**src/rtl/uart_pkg.sv**
```systemverilog
// uart_pkg: definitions shared by uart_rx and uart_tx.
//   - BAUD_TABLE   : baud rate selected by the 3-bit baud_sel code
//   - baud_div()   : clock cycles per 16x oversample tick, rounded to nearest
//   - parity_mode_t: encoding of the 2-bit parity_mode input
//   - exp_parity() : parity bit expected for a data word under a mode
//   - uart_state_t : frame FSM states
package uart_pkg;

    localparam int unsigned DIV_W = 16;

    localparam int unsigned BAUD_TABLE [8] = '{
        9600, 19200, 38400, 57600, 115200, 230400, 460800, 921600
    };

    typedef enum logic [1:0] {
        PAR_SPACE = 2'b00,
        PAR_MARK  = 2'b01,
        PAR_EVEN  = 2'b10,
        PAR_ODD   = 2'b11
    } parity_mode_t;

    typedef enum logic [2:0] {
        IDLE,
        START,
        DATA,
        PARITY,
        STOP
    } uart_state_t;

    // round(clk_freq / (16 * baud)) in integer arithmetic
    function automatic int unsigned baud_div(int unsigned clk_freq, logic [2:0] sel);
        int unsigned baud;
        baud = BAUD_TABLE[sel];
        return (clk_freq + 8 * baud) / (16 * baud);
    endfunction

    // Unused upper data bits must be zero so the reduction covers only real bits
    function automatic logic exp_parity(parity_mode_t mode, logic [7:0] word);
        logic p;
        case (mode)
            PAR_ODD:  p = ~^word;
            PAR_EVEN: p = ^word;
            PAR_MARK: p = 1'b1;
            default:  p = 1'b0;
        endcase
        return p;
    endfunction

endpackage

```
**src/rtl/uart_rx_baudgen.sv**
```systemverilog
// uart_rx_baudgen: 16x oversample tick generator for the UART receiver.
// Parameters:
//   CLK_FREQ  system clock frequency in Hz
// Ports:
//   clk       system clock, rising edge
//   rst       asynchronous active-high reset
//   restart   restarts the tick period (start-bit detection)
//   baud_sel  3-bit rate code, indexes the divisor table
//   tick      one-cycle 16x oversample enable
module uart_rx_baudgen
    import uart_pkg::*;
#(
    parameter int unsigned CLK_FREQ = 100_000_000
)
(
    input  logic       clk,
    input  logic       rst,
    input  logic       restart,
    input  logic [2:0] baud_sel,
    output logic       tick
);

    // Divisors are elaboration-time constants; only the table lookup is logic.
    logic [DIV_W-1:0] div_tab [8];

    for (genvar i = 0; i < 8; i++) begin : g_div
        assign div_tab[i] = DIV_W'(baud_div(CLK_FREQ, 3'(i)));
    end

    logic [DIV_W-1:0] div;
    logic [DIV_W-1:0] cnt;
    logic             wrap;

    assign div  = div_tab[baud_sel];
    assign wrap = (cnt >= div - 1'b1);

    always_ff @(posedge clk or posedge rst) begin
        if (rst) begin
            cnt <= '0;
        end else if (restart || wrap) begin
            cnt <= '0;
        end else begin
            cnt <= cnt + 1'b1;
        end
    end

    assign tick = wrap && !restart;

endmodule

```
**src/rtl/uart_rx.sv**
```systemverilog
// uart_rx: UART receiver, 7/8 data bits, optional parity, 1/2 stop bits,
// 16x oversampling, eight selectable baud rates.
// Build option: define UART_RX_MAJORITY_EN to take each bit as the 2-of-3
// majority of samples at ticks 7, 8, 9 (decided at tick 9) instead of a
// single sample at tick 8.
// Parameters:
//   CLK_FREQ       system clock frequency in Hz
// Ports:
//   clk            system clock, rising edge
//   rst            asynchronous active-high reset
//   en             receiver enable; dropping it mid-frame aborts the frame
//   baud_sel       rate code 0..7 = 9600 .. 921600
//   data_size      0: 7 data bits, 1: 8 data bits
//   parity_en      parity bit present
//   parity_mode    11 odd, 10 even, 01 mark, 00 space
//   stop_bit_size  0: one stop bit, 1: two stop bits
//   rx             asynchronous serial line, idle high
//   data           received word (bit7 = 0 in 7-bit mode), held until next valid
//   valid          one-cycle pulse marking a new word
//   parity_err     parity mismatch for the word flagged by valid
//   frame_err      a stop bit was sampled 0 for the word flagged by valid
//   busy           high from start-bit detection until return to IDLE
module uart_rx
    import uart_pkg::*;
#(
    parameter int unsigned CLK_FREQ = 100_000_000
)
(
    input  logic       clk,
    input  logic       rst,
    input  logic       en,
    input  logic [2:0] baud_sel,
    input  logic       data_size,
    input  logic       parity_en,
    input  logic [1:0] parity_mode,
    input  logic       stop_bit_size,
    input  logic       rx,
    output logic [7:0] data,
    output logic       valid,
    output logic       parity_err,
    output logic       frame_err,
    output logic       busy
);

    // Every bit decision happens when tick_cnt wraps 15->0. Presetting the
    // counter at start detection places that first wrap at the start-bit
    // decision tick; all later decisions then fall 16 ticks apart.
`ifdef UART_RX_MAJORITY_EN
    localparam logic [3:0] TICK_PRESET = 4'd7;
`else
    localparam logic [3:0] TICK_PRESET = 4'd8;
`endif

    uart_state_t state, state_nxt;

    logic         rx_meta, rx_s, rx_prev;
    logic         start_det;
    logic         tick;
    logic [3:0]   tick_cnt;
    logic         samp_now;
    logic         samp_bit;
    logic [2:0]   bit_cnt;
    logic         stop_cnt;
    logic         last_data_bit;
    logic         last_stop_bit;
    logic         frame_done;
    logic [7:0]   shreg;
    logic [7:0]   word;
    logic         par_err_r;
    logic         frm_err_r;

    logic [2:0]   baud_l;
    logic         ds_l;
    logic         pen_l;
    parity_mode_t pm_l;
    logic         stop2_l;

    // Synchronizer plus one history flop for falling-edge detection; all idle high.
    always_ff @(posedge clk or posedge rst) begin
        if (rst) begin
            rx_meta <= 1'b1;
            rx_s    <= 1'b1;
            rx_prev <= 1'b1;
        end else begin
            rx_meta <= rx;
            rx_s    <= rx_meta;
            rx_prev <= rx_s;
        end
    end

    assign start_det = (state == IDLE) && en && rx_prev && !rx_s;

    uart_rx_baudgen #(
        .CLK_FREQ (CLK_FREQ)
    ) u_baudgen (
        .clk      (clk),
        .rst      (rst),
        .restart  (start_det),
        .baud_sel (baud_l),
        .tick     (tick)
    );

    assign samp_now = tick && (tick_cnt == 4'd15);

`ifdef UART_RX_MAJORITY_EN
    logic samp_a, samp_b;

    always_ff @(posedge clk or posedge rst) begin
        if (rst) begin
            samp_a <= 1'b1;
            samp_b <= 1'b1;
        end else if (tick) begin
            if (tick_cnt == 4'd13) samp_a <= rx_s;
            if (tick_cnt == 4'd14) samp_b <= rx_s;
        end
    end

    assign samp_bit = (samp_a & samp_b) | (samp_a & rx_s) | (samp_b & rx_s);
`else
    assign samp_bit = rx_s;
`endif

    assign last_data_bit = (bit_cnt == (ds_l ? 3'd7 : 3'd6));
    assign last_stop_bit = stop_cnt || !stop2_l;
    assign frame_done    = (state == STOP) && samp_now && last_stop_bit && en;

    // 7-bit words enter at bit7 and end up in shreg[7:1]
    assign word = ds_l ? shreg : {1'b0, shreg[7:1]};

    // State register
    always_ff @(posedge clk or posedge rst) begin
        if (rst) begin
            state <= IDLE;
        end else begin
            state <= state_nxt;
        end
    end

    // Next-state logic
    always_comb begin
        state_nxt = state;
        case (state)
            IDLE:    if (start_det) state_nxt = START;
            START:   if (samp_now) state_nxt = samp_bit ? IDLE : DATA;
            DATA:    if (samp_now && last_data_bit) state_nxt = pen_l ? PARITY : STOP;
            PARITY:  if (samp_now) state_nxt = STOP;
            STOP:    if (samp_now && last_stop_bit) state_nxt = IDLE;
            default: state_nxt = IDLE;
        endcase
        if (!en && (state != IDLE)) begin
            state_nxt = IDLE;
        end
    end

    // Output logic
    always_comb begin
        busy = (state != IDLE);
    end

    // Frame datapath: config latch, bit counters, shift register, result registers
    always_ff @(posedge clk or posedge rst) begin
        if (rst) begin
            tick_cnt   <= '0;
            bit_cnt    <= '0;
            stop_cnt   <= 1'b0;
            shreg      <= '0;
            par_err_r  <= 1'b0;
            frm_err_r  <= 1'b0;
            baud_l     <= '0;
            ds_l       <= 1'b0;
            pen_l      <= 1'b0;
            pm_l       <= PAR_SPACE;
            stop2_l    <= 1'b0;
            data       <= '0;
            valid      <= 1'b0;
            parity_err <= 1'b0;
            frame_err  <= 1'b0;
        end else begin
            valid <= 1'b0;

            if (start_det) begin
                baud_l    <= baud_sel;
                ds_l      <= data_size;
                pen_l     <= parity_en;
                pm_l      <= parity_mode_t'(parity_mode);
                stop2_l   <= stop_bit_size;
                tick_cnt  <= TICK_PRESET;
                bit_cnt   <= '0;
                stop_cnt  <= 1'b0;
                par_err_r <= 1'b0;
                frm_err_r <= 1'b0;
            end else if (tick) begin
                tick_cnt <= tick_cnt + 1'b1;
            end

            if (samp_now) begin
                case (state)
                    DATA: begin
                        shreg   <= {samp_bit, shreg[7:1]};
                        bit_cnt <= bit_cnt + 1'b1;
                    end
                    PARITY: begin
                        par_err_r <= (samp_bit != exp_parity(pm_l, word));
                    end
                    STOP: begin
                        stop_cnt <= 1'b1;
                        if (!samp_bit) frm_err_r <= 1'b1;
                    end
                    default: ;
                endcase
            end

            if (frame_done) begin
                data       <= word;
                parity_err <= par_err_r;
                frame_err  <= frm_err_r | !samp_bit;
                valid      <= 1'b1;
            end
        end
    end

endmodule
```
**config.mk**
```make
export PLATFORM = ihp-sg13g2
export DESIGN_NAME = uart_rx
export DESIGN_NICKNAME = d
export VERILOG_FILES = /design/src/rtl/uart_pkg.sv /design/src/rtl/uart_rx_baudgen.sv /design/src/rtl/uart_rx.sv
export SDC_FILE = /design/constraint.sdc
export NUM_CORES = 1
export LEC_CHECK = 0
export BUFFER_PORTS_ARGS = -buffer_cell sg13g2_buf_2
export CORE_MARGIN = 22
export CORE_UTILIZATION = 45
export CTS_CLUSTER_DIAMETER = 150
export DETAILED_ROUTE_END_ITERATION = 12
export PLACE_DENSITY_LB_ADDON = 0.08
export RECOVER_POWER = 25
export SKIP_LAST_GASP = 1
export SYNTH_ARGS = -nofsm -noshare
export SYNTH_HDL_FRONTEND = slang
export SYNTH_SLANG_ARGS = --single-unit
```
**constraint.sdc**
```tcl
create_clock -name clk -period 1.35 [get_ports clk]
set_input_delay 0.27 -clock clk [delete_from_list [all_inputs] [get_ports clk]]
set_output_delay 0.27 -clock clk [all_outputs]
set_load 0.005 [all_outputs]
```
==> impl_results.md, run 1 <==
- Chip Width: 150 um
- Avg WL per Cell: 21.9 um
- Primary FF master, synth: dfrbpq_1
- TritonRoute pass-1 iters: 4
- Slew at the pin closest to its max-slew limit: 235 ps
- Starting Density: 47.0%
- RSZ-0062 raised after global routing: true
- Max cap viols: 0
- Area leader, netlist: dfrbpq_1
- Crit Path Class: flip-flop to flip-flop
- GPL Wtd Cong: 0.484
- Hold Crit Class: input pin to flip-flop
- Global-route wire length before repair: 14200 um
- Row count: 27
- Total inserted antenna cells: 0
- Seq/Total Area, Yosys: 51.3%
- Max rail drop VDD: 5.05 mV
- CP arrival: 1650 ps
- Post-layout power: 0.00392 W
- Die area: 22500 um^2
- Syn Nets: 290
- Syn. warnings: 1
- Clock root cell: buf_4
- Endpoint class of the critical path: flip-flop
- Vias in the first global route: 2406
- Dpl ws: -148 ps
- Top-area cell type share of the netlist area: 51.3%
- LEAKAGE: 320 nW
- Final Util: 57.2%
- Clock Path Buffers: 2
- I/O pin cnt: 24
- Drt first-iter violations: 74
- Fin. Hold Viols: 0
- Post-DP Area: 5800 um^2
- Final setup TNS: -5050 ps
- Largest net degree at the start of global routing: 9
- R2R cell count: 10
- Cts bufs inserted: 9
- CTS Hold Bufs: 0
- Endpoints failing setup: 41
- Max-fanout violation count: 0
- PwrDens: 635 nW/um^2
- Filler cells: 588
- Post-route ant nets: 0
- Antenna violations before repair: 0
- Netlist cell types: 29
- Tmin final: 1520 ps
- Yosys reg bits: 53
- CP Max Fanout: 8
- Period Utilization, post-route: 113%
- Core area: 10800 um^2
- Final wirelength: 8580 um
- Post-layout instance area: 6170 um^2
- Fmax: 657 MHz
- Synth Instances: 278
- Worst-Skew Late Latency: 240 ps
- CTS sink count: 53
- Setup WS post-layout: -171 ps
- CTS clk-pin slew, worst paths: 50 ps
- DRC viols: 0
- Synth Area per Inst: 18.2 um^2
- Detailed Place HPWL: 6410 um
- Critical path data required time: 1470 ps
- Slew HR: 90.6%
- Vias: 2231
- Share of cells above drive strength 1: 18.1%
- Top area cells in the synthesized netlist: dfrbpq_1 51%, mux2_1 11%, o21ai_1 3.9%
- Tapcells inserted: 0
- Outcome: complete, but fails checks
- CTS tree: built
- Worst Hold Depth: 2
- IO buf count: 23
- Max Slew Vio Count: 0
- CTS H-Tree Depth: 3
- Failing checks: negative setup slack
- Global Route Usage Sum: 5.61%
- Via/cell ratio: 5.69
- Mapped Area: 5060 um^2
- Clk_skew: 7.28 ps
- Critical Path Source Type: flip-flop
- Nets: 399
- Congestion Overflow GR: 0
- Layout overhead on the synthesized area: 21.9%
- Die height: 150 um
## kinds of logic (layout without fill, tap and decap cells)
| logic type | after synthesis | after routing | synth area share, % |
|---|---|---|---|
| muxes | 32 | 32 | 11.5 |
| DFF | 53 | 53 | 51.3 |
| and+or+nand+nor | 106 | 106 | 18.8 |
| AOI/OAI and AO/OA | 43 | 43 | 8.39 |
| buffers and inverters | 25 | 139 | 4.52 |
| xor gates and xnor gates | 19 | 19 | 5.45 |
## per-stage QoR
| step | hold WS [ps] | instances |
|---|---|---|
| 3_3_place_gp | 191 | 365 |
| 5_1_grt | 105 | 392 |
| 3_5_place_dp | 192 | 365 |
| 6_report | 128 | 392 |
| 4_1_cts | 118 | 389 |
| 2_1_floorplan | 184 | 278 |
## worst max-delay path, cell delays in order (launching register included)
cell	delay [ps]
dfrbpq_2	230
buf_1	90
nor2_1	60
mux2_2	150
a221oi_1	170
o21ai_1	120
buf_2	100
a22oi_1	140
buf_8	130
buf_16	80
mux2_1	150
## where the power goes
group	switching, W	internal [W]	total, W
clock	0.000357	0.000286	0.000643
sequential	0.0000962	0.00234	0.00243
combinational	0.000395	0.000445	0.000840
## layer usage
metal / up-vias / wire length, um / track usage [%]
Metal1: 1225 / - / -
Metal2: 977 / 4440 / 13.5
Metal3: 29 / 4030 / 9.41
Metal4: 0 / 103 / 0
Metal5: - / 0 / 0
## cell usage after synthesis (all sizes together), types with 4 or more instances
cell and number:
nor2 24, a22oi 5, nand2 24, xor2 7, mux2 32, buf 10, nor2b 12, nand4 6
o21ai 22, nand2b 6, nor3 4, inv 15, xnor2 12, nand3 9, and3 5, a21o 4
dfrbpq 53, a21oi 10, nand3b 4
## worst paths after layout
kind / from / end / slack, ps
max reg2reg: baud_l[2]$_DFFE_PP0P_ / shreg[6]$_DFFE_PP0P_ / -170
max in group asynchronous: rst / data[7]$_DFFE_PP0P_ / 450
min reg2reg: rx_meta$_DFF_PP1_ / rx_s$_DFF_PP1_ / 200
min in group asynchronous: rst / stop2_l$_DFFE_PP0P_ / 370
min: rx / rx_meta$_DFF_PP1_ / 130
max: baud_l[2]$_DFFE_PP0P_ / shreg[6]$_DFFE_PP0P_ / -170
## sequential cells by signal, indices dropped and copies added, names as in the netlist, 2 cells and up
signal	flops
bit_cnt	3
state	3
u_baudgen.cnt	10
tick_cnt	4
data	8
pm_l	2
baud_l	3
shreg	8
## what timing repair did
| item | in CTS | in global routing |
|---|---|---|
| pin swaps | 11 | 8 |
| setup buffers | 11 | 5 |
| gates resized for setup | 12 | 13 |
| cloned | 0 | 0 |
| endpoints found under the setup margin | 36 | 43 |
## area by class of cell
cell class | instances | area [um^2] | share of cell area, %
flip-flops and latches | 53 | 2600 | 42.2
multi-input cells | 200 | 2300 | 37.4
repair buffers | 108 | 1000 | 16.3
clock buffers | 13 | 160 | 2.59
inverters | 15 | 81.6 | 1.32
clock inverters | 3 | 16.3 | 0.265
## layout by cell type (no fill, tap or decap), types with 9 or more instances in the layout
master	synthesis	final
dfrbpq_1	53	49
nor2_1	24	21
mux2_1	30	30
o21ai_1	22	22
buf_2	2	33
nand3_1	9	9
nor2b_1	12	12
buf_4	3	10
inv_1	15	18
xnor2_1	12	12
nand2_1	24	21
buf_1	2	70
No activity file was read; power rests on OpenSTA's default activity.
==> run 2, diff against run 1 <==
--- a/config.mk
+++ b/config.mk
@@ -10,7 +10,7 @@
 export CORE_UTILIZATION = 45
 export CTS_CLUSTER_DIAMETER = 150
 export DETAILED_ROUTE_END_ITERATION = 12
-export PLACE_DENSITY_LB_ADDON = 0.08
+export PLACE_DENSITY = 0.75
 export RECOVER_POWER = 25
 export SKIP_LAST_GASP = 1
 export SYNTH_ARGS = -nofsm -noshare
==> run 2 against run 1 <==
  * The run still ends with negative setup slack unresolved
  * Power grew 1.0%
  * Critical path depth is the same
  * Clock power is 2% lower
  * Cell area increased by 0.29%
  * Largest power group unchanged
  * Sequential cell count unchanged
  * Die area did not move
  * Global-route usage about the same
  * Critical path type unchanged
  * Clock skew rose by 1.8 ps
  * Register-to-register slack lost 40 ps
==> impl_results.md, run 2 (synthesis gave the netlist of run 1 again) <==
- CTS Hold Bufs: 0
- Max Slew Vio Count: 0
- Filler cells: 585
- CP arrival: 1670 ps
- Drt first-iter violations: 167
- Most common cell after layout, fill and taps aside: buf_1
- CTS H-Tree Depth: 3
- CP Cell Sequence: buf_8 -> nor2b_1 -> a21oi_1 -> nand3_1 -> a221oi_1 -> buf_2 -> a22oi_1 -> buf_2 -> or3_1 -> a21oi_2
- Final wirelength: 9100 um
- Max rail drop VDD: 6.48 mV
- Critical path data required time: 1460 ps
- Post-layout instance area: 6190 um^2
- I/O pin cnt: 24
- Post-route ant nets: 0
- CTS sink count: 53
- Post-DP Area: 5730 um^2
- Clock Path Buffers: 2
- LEAKAGE: 320 nW
- FF/Latch Area: 2610 um^2
- CP delay by family, top: compound AO/OA/AOI/OAI gates
- Layout overhead on the synthesized area: 22.3%
- DRC viols: 0
- Core area: 10800 um^2
- CTS clk-pin slew, worst paths: 50 ps
- Largest Register: u_baudgen.cnt
- Vias: 2318
- Total inserted antenna cells: 0
- Largest register FFs: 10
- Endpoints failing setup: 42
- Most frequent cells in the layout: 68 x buf_1, 48 x dfrbpq_1, 40 x buf_2
- RSZ-0062 raised after global routing: true
- Starting Density: 47.0%
- Tapcells inserted: 0
- Failing checks: negative setup slack
- Slew at the pin closest to its max-slew limit: 233 ps
- PwrDens: 640 nW/um^2
- CP most frequent cell: buf_2
- Tmin final: 1560 ps
- Leading registers by flop count: u_baudgen.cnt x10, data x8, shreg x8
- Via/cell ratio: 5.82
- Setup WS post-layout: -207 ps
- Detailed Place HPWL: 6460 um
- Endpoint class of the critical path: flip-flop
- Critical Path Source Type: flip-flop
- Outcome: complete, but fails checks
- Clk_skew: 9.06 ps
- Slew HR: 90.7%
- Global Route Usage Sum: 5.66%
- Hold Crit Class: input pin to flip-flop
- Cts bufs inserted: 9
- Worst path buffer plus inverter count: 3
- Vias in the first global route: 2343
- Row count: 27
- CP Max Fanout: 8
- Congestion Overflow GR: 0
- Fmax: 642 MHz
- DRT Metal2 WL: 5090 um
- CP peak stage delay: 250 ps
- Footprint of the multi-input gates: 2290 um^2
- Max cap viols: 0
- Final hold slack: 133 ps
- TritonRoute pass-1 iters: 4
- Metal3 WL: 3670 um
- Chip Width: 150 um
- CP max stage cell: dfrbpq_2
- Largest net degree at the start of global routing: 9
- Clock root cell: buf_4
- Share of cells above drive strength 1: 19.6%
- GPL Wtd Cong: 0.479
- Metal4 Routed Length: 337 um
- DR top layer: Metal4
- Crit Path Class: flip-flop to flip-flop
- Fin. Hold Viols: 0
- Die area: 22500 um^2
- Antenna violations before repair: 0
- CTS tree: built
- Die height: 150 um
- Avg WL per Cell: 22.9 um
- Global-route wire length before repair: 14400 um
- IO buf count: 23
- Period Utilization, post-route: 115%
- Nets: 405
- Max-fanout violation count: 0
- Worst-Skew Late Latency: 240 ps
run 2: changes by cell type in the layout (fill, tap and decap cells not counted), moves of 2 or more:
cell and delta:
buf_1 -2, buf_2 +7, buf_4 +2, nand2b_1 +2, nand2b_2 -2, nor2b_1 -2, nor2b_2 +2
run 2: what timing repair did:
item | CTS | global route
hold endpoints to repair | 0 | 0
endpoints found under the setup margin | 40 | 42
resized for setup | 17 | 14
setup buffers | 16 | 8
pin swaps | 8 | 8
run 2: routing by layer:
metal	vias to the layer above	track usage [%]
Metal5	-	0
Metal4	0	0
Metal3	72	8.22
Metal2	1011	15.3
Metal1	1235	-
run 2: cell type report:
| cell class | count | area share [%] |
|---|---|---|
| inverter | 15 | 1.32 |
| clock buffer | 13 | 2.58 |
| sequential | 53 | 42.1 |
| clock inverter | 3 | 0.264 |
| timing repair buffer | 114 | 16.7 |
| multi-input combinational | 200 | 37.0 |
run 2: metrics by stage:
stage / TNS [ps] / instances / worst slack, ps / util (%) / total power [W]
floorplan: -705 / 278 / -62.0 / - / 0.00293
global placement: -2830 / 361 / -168 / 53.1 / 0.00316
finish: -5870 / 398 / -207 / 57.4 / 0.00396
detailed placement: -2570 / 361 / -128 / 53.1 / 0.00319
global route: -10110 / 398 / -309 / 57.4 / 0.00414
CTS: -2670 / 392 / -125 / 56.4 / 0.00391
run 2: power breakdown:
part | internal [W] | switching [W] | total, W
registers | 0.00234 | 0.0000966 | 0.00244
logic | 0.000472 | 0.000415 | 0.000887
clock network | 0.000286 | 0.000347 | 0.000633
run 2: worst paths after layout:
kind	depth (start not counted)	to	start	slack [ps]
worst max-delay path	10	bit_cnt[1]$_DFF_PP0_	baud_l[2]$_DFFE_PP0P_	-210
worst min-delay path	2	rx_meta$_DFF_PP1_	rx	130
worst max register to register	10	bit_cnt[1]$_DFF_PP0_	baud_l[2]$_DFFE_PP0P_	-210
worst min register to register	0	rx_s$_DFF_PP1_	rx_meta$_DFF_PP1_	210
max in group asynchronous	4	tick_cnt[2]$_DFFE_PP0P_	rst	510
min in group asynchronous	2	tick_cnt[0]$_DFFE_PP0P_	rst	390
run 2: worst register-to-register path, delay by kind of cell (launching register included):
kind            cells  stage delay [ps]
compound gates      4              480
buf+inv             3              370
flops               1              250
simple gates        3              340
==> run 3, diff against run 2 <==
--- a/config.mk
+++ b/config.mk
@@ -10,6 +10,7 @@
 export CORE_UTILIZATION = 45
 export CTS_CLUSTER_DIAMETER = 150
 export DETAILED_ROUTE_END_ITERATION = 12
+export GPL_ROUTABILITY_DRIVEN = 0
 export PLACE_DENSITY = 0.75
 export RECOVER_POWER = 25
 export SKIP_LAST_GASP = 1
==> constraint.sdc (replaced) <==
create_clock -name clk -period 1.35 [get_ports clk]
set_input_delay 0.2025 -clock clk [delete_from_list [all_inputs] [get_ports clk]]
set_output_delay 0.2025 -clock clk [all_outputs]
set_load 0.005 [all_outputs]
==> run 3 against run 2 <==
  * The run still ends with negative setup slack unresolved
  * Highest routed layer unchanged
  * Combinational power decreased by 9.7%
  * Power decreased by 2.5%
  * First-iteration DRC count decreased by 23%
  * Critical path type unchanged
  * Die area unchanged
  * Largest power group unchanged
==> impl_results.md, run 3 (synthesis gave the netlist of run 1 again) <==
- Slew at the pin closest to its max-slew limit: 237 ps
- Setup slack, reg-to-reg: -220 ps
- CTS H-Tree Depth: 3
- CTS clk-pin slew, worst paths: 50 ps
- Congestion Overflow GR: 0
- TritonRoute pass-1 iters: 4
- LEAKAGE: 325 nW
- Most common cell after layout, fill and taps aside: buf_1
- Final wirelength: 8520 um
- Worst Hold End: rx_meta$_DFF_PP1_
- Worst Hold Depth: 2
- Filler cells: 595
- Crit Path Class: flip-flop to flip-flop
- Slew HR: 90.5%
- Tapcells inserted: 0
- Setup WS post-layout: -222 ps
- Fmax: 636 MHz
- PwrDens: 637 nW/um^2
- Die area: 22500 um^2
- Failing checks: negative setup slack
- Drt first-iter violations: 128
- Fin. Hold Viols: 0
- Endpoint class of the critical path: flip-flop
- Period Utilization, post-route: 116%
- Final hold slack: 68.3 ps
- FF/Latch Area: 2600 um^2
- CP Max Fanout: 8
- CP Cell Sequence: buf_8 -> nor2_2 -> a22oi_1 -> nand4_1 -> a221oi_1 -> buf_2 -> a22oi_1 -> or3_1 -> buf_8 -> mux2_1
- Cts bufs inserted: 9
- CP arrival: 1690 ps
- Max cap viols: 0
- Hold_sp: rx
- Outcome: complete, but fails checks
- Max rail drop VDD: 9.68 mV
- Post-layout power: 0.00386 W
- Nets: 394
- Vias in the first global route: 2328
- Global-route wire length before repair: 13800 um
- Avg WL per Cell: 22.0 um
- Via/cell ratio: 5.80
- Leading registers by flop count: u_baudgen.cnt x10, data x8, shreg x8
- Clock Path Buffers: 2
- CP delay by family, top: compound AO/OA/AOI/OAI gates
- Final setup TNS: -5870 ps
- CP peak stage delay: 230 ps
- CTS Hold Bufs: 0
- IO buf count: 23
- RR Endpoint: data[4]$_DFFE_PP0P_
- Die height: 150 um
- Footprint of the multi-input gates: 2290 um^2
- Final Util: 56.2%
- Layout overhead on the synthesized area: 19.8%
- Endpoints failing setup: 42
- Detailed Place HPWL: 6390 um
- Worst-Skew Late Latency: 240 ps
- Critical Path Source Type: flip-flop
- Total inserted antenna cells: 0
- Post-route ant nets: 0
- Largest net degree at the start of global routing: 9
- Global Route Usage Sum: 5.49%
- Most frequent cells in the layout: 62 x buf_1, 49 x dfrbpq_1, 38 x buf_2
- Largest register FFs: 10
- Worst path buffer plus inverter count: 3
- CTS tree: built
- Row count: 27
- Critical path data required time: 1470 ps
- Vias: 2245
- Clock root cell: buf_4
- Core area: 10800 um^2
- Hold Crit Class: input pin to flip-flop
- Tmin final: 1570 ps
- Share of cells above drive strength 1: 18.3%
- Max Slew Vio Count: 0
- DRC viols: 0
- Max-fanout violation count: 0
- CTS sink count: 53
- Clk_skew: 8.78 ps
- CP max stage cell: dfrbpq_2
- Chip Width: 150 um
- Reg-to-Reg Start: baud_l[2]$_DFFE_PP0P_
- RSZ-0062 raised after global routing: true
- Starting Density: 47.0%
- I/O pin cnt: 24
- Antenna violations before repair: 0
- R2R cell count: 10
- Largest Register: u_baudgen.cnt
## run 3: changes by cell type in the layout (fill, tap and decap cells not counted), moves of 2 or more
cell     before  now
buf_1        68   62
buf_2        40   38
buf_8         7    5
nor2b_1      10   12
nor2b_2       2    0
## run 3: cell type report
type | count | share of cell area (%)
Inverter | 15 | 1.35
Clock buffer | 13 | 2.63
Timing Repair Buffer | 103 | 15.1
Multi-Input combinational cell | 200 | 37.7
Sequential cell | 53 | 43.0
Clock inverter | 3 | 0.269
## run 3: worst max path at each step
stage | end | depth (start not counted) | start | slack, ps
after floorplan | data[0]$_DFFE_PP0P_ | 9 | baud_l[1]$_DFFE_PP0P_ | -60
after global placement | data[1]$_DFFE_PP0P_ | 9 | baud_l[2]$_DFFE_PP0P_ | -150
after detailed placement | data[4]$_DFFE_PP0P_ | 9 | baud_l[2]$_DFFE_PP0P_ | -240
after CTS | data[4]$_DFFE_PP0P_ | 9 | baud_l[2]$_DFFE_PP0P_ | -190
after global routing | data[0]$_DFFE_PP0P_ | 10 | baud_l[2]$_DFFE_PP0P_ | -300
final | data[4]$_DFFE_PP0P_ | 10 | baud_l[2]$_DFFE_PP0P_ | -220
## run 3: power by group
group	switching, W	internal, W
Clock	0.000339	0.000286
Sequential	0.0000953	0.00234
Combinational	0.000390	0.000411
## run 3: what timing repair did
item	4_1_cts	5_1_grt
endpoints found under the setup margin	42	42
gates resized for setup	13	8
hold endpoints to repair	0	0
setup buffers	9	4
pin swaps	13	8
gates cloned	0	0
## run 3: stage by stage
step | setup WS [ps] | cell area, um^2 | instances
floorplan | -62.0 | 5080 | 278
global placement | -154 | 5720 | 359
detailed placement | -237 | 5720 | 359
CTS | -195 | 6020 | 384
global route | -295 | 6060 | 387
finish | -222 | 6060 | 387
## run 3: layer usage
metal / vias up / wire [um] / track usage [%]
Metal5: - / 0 / 0
Metal4: 0 / 345 / 0.273
Metal3: 62 / 3680 / 8.41
Metal2: 968 / 4490 / 14.0
Metal1: 1215 / - / -
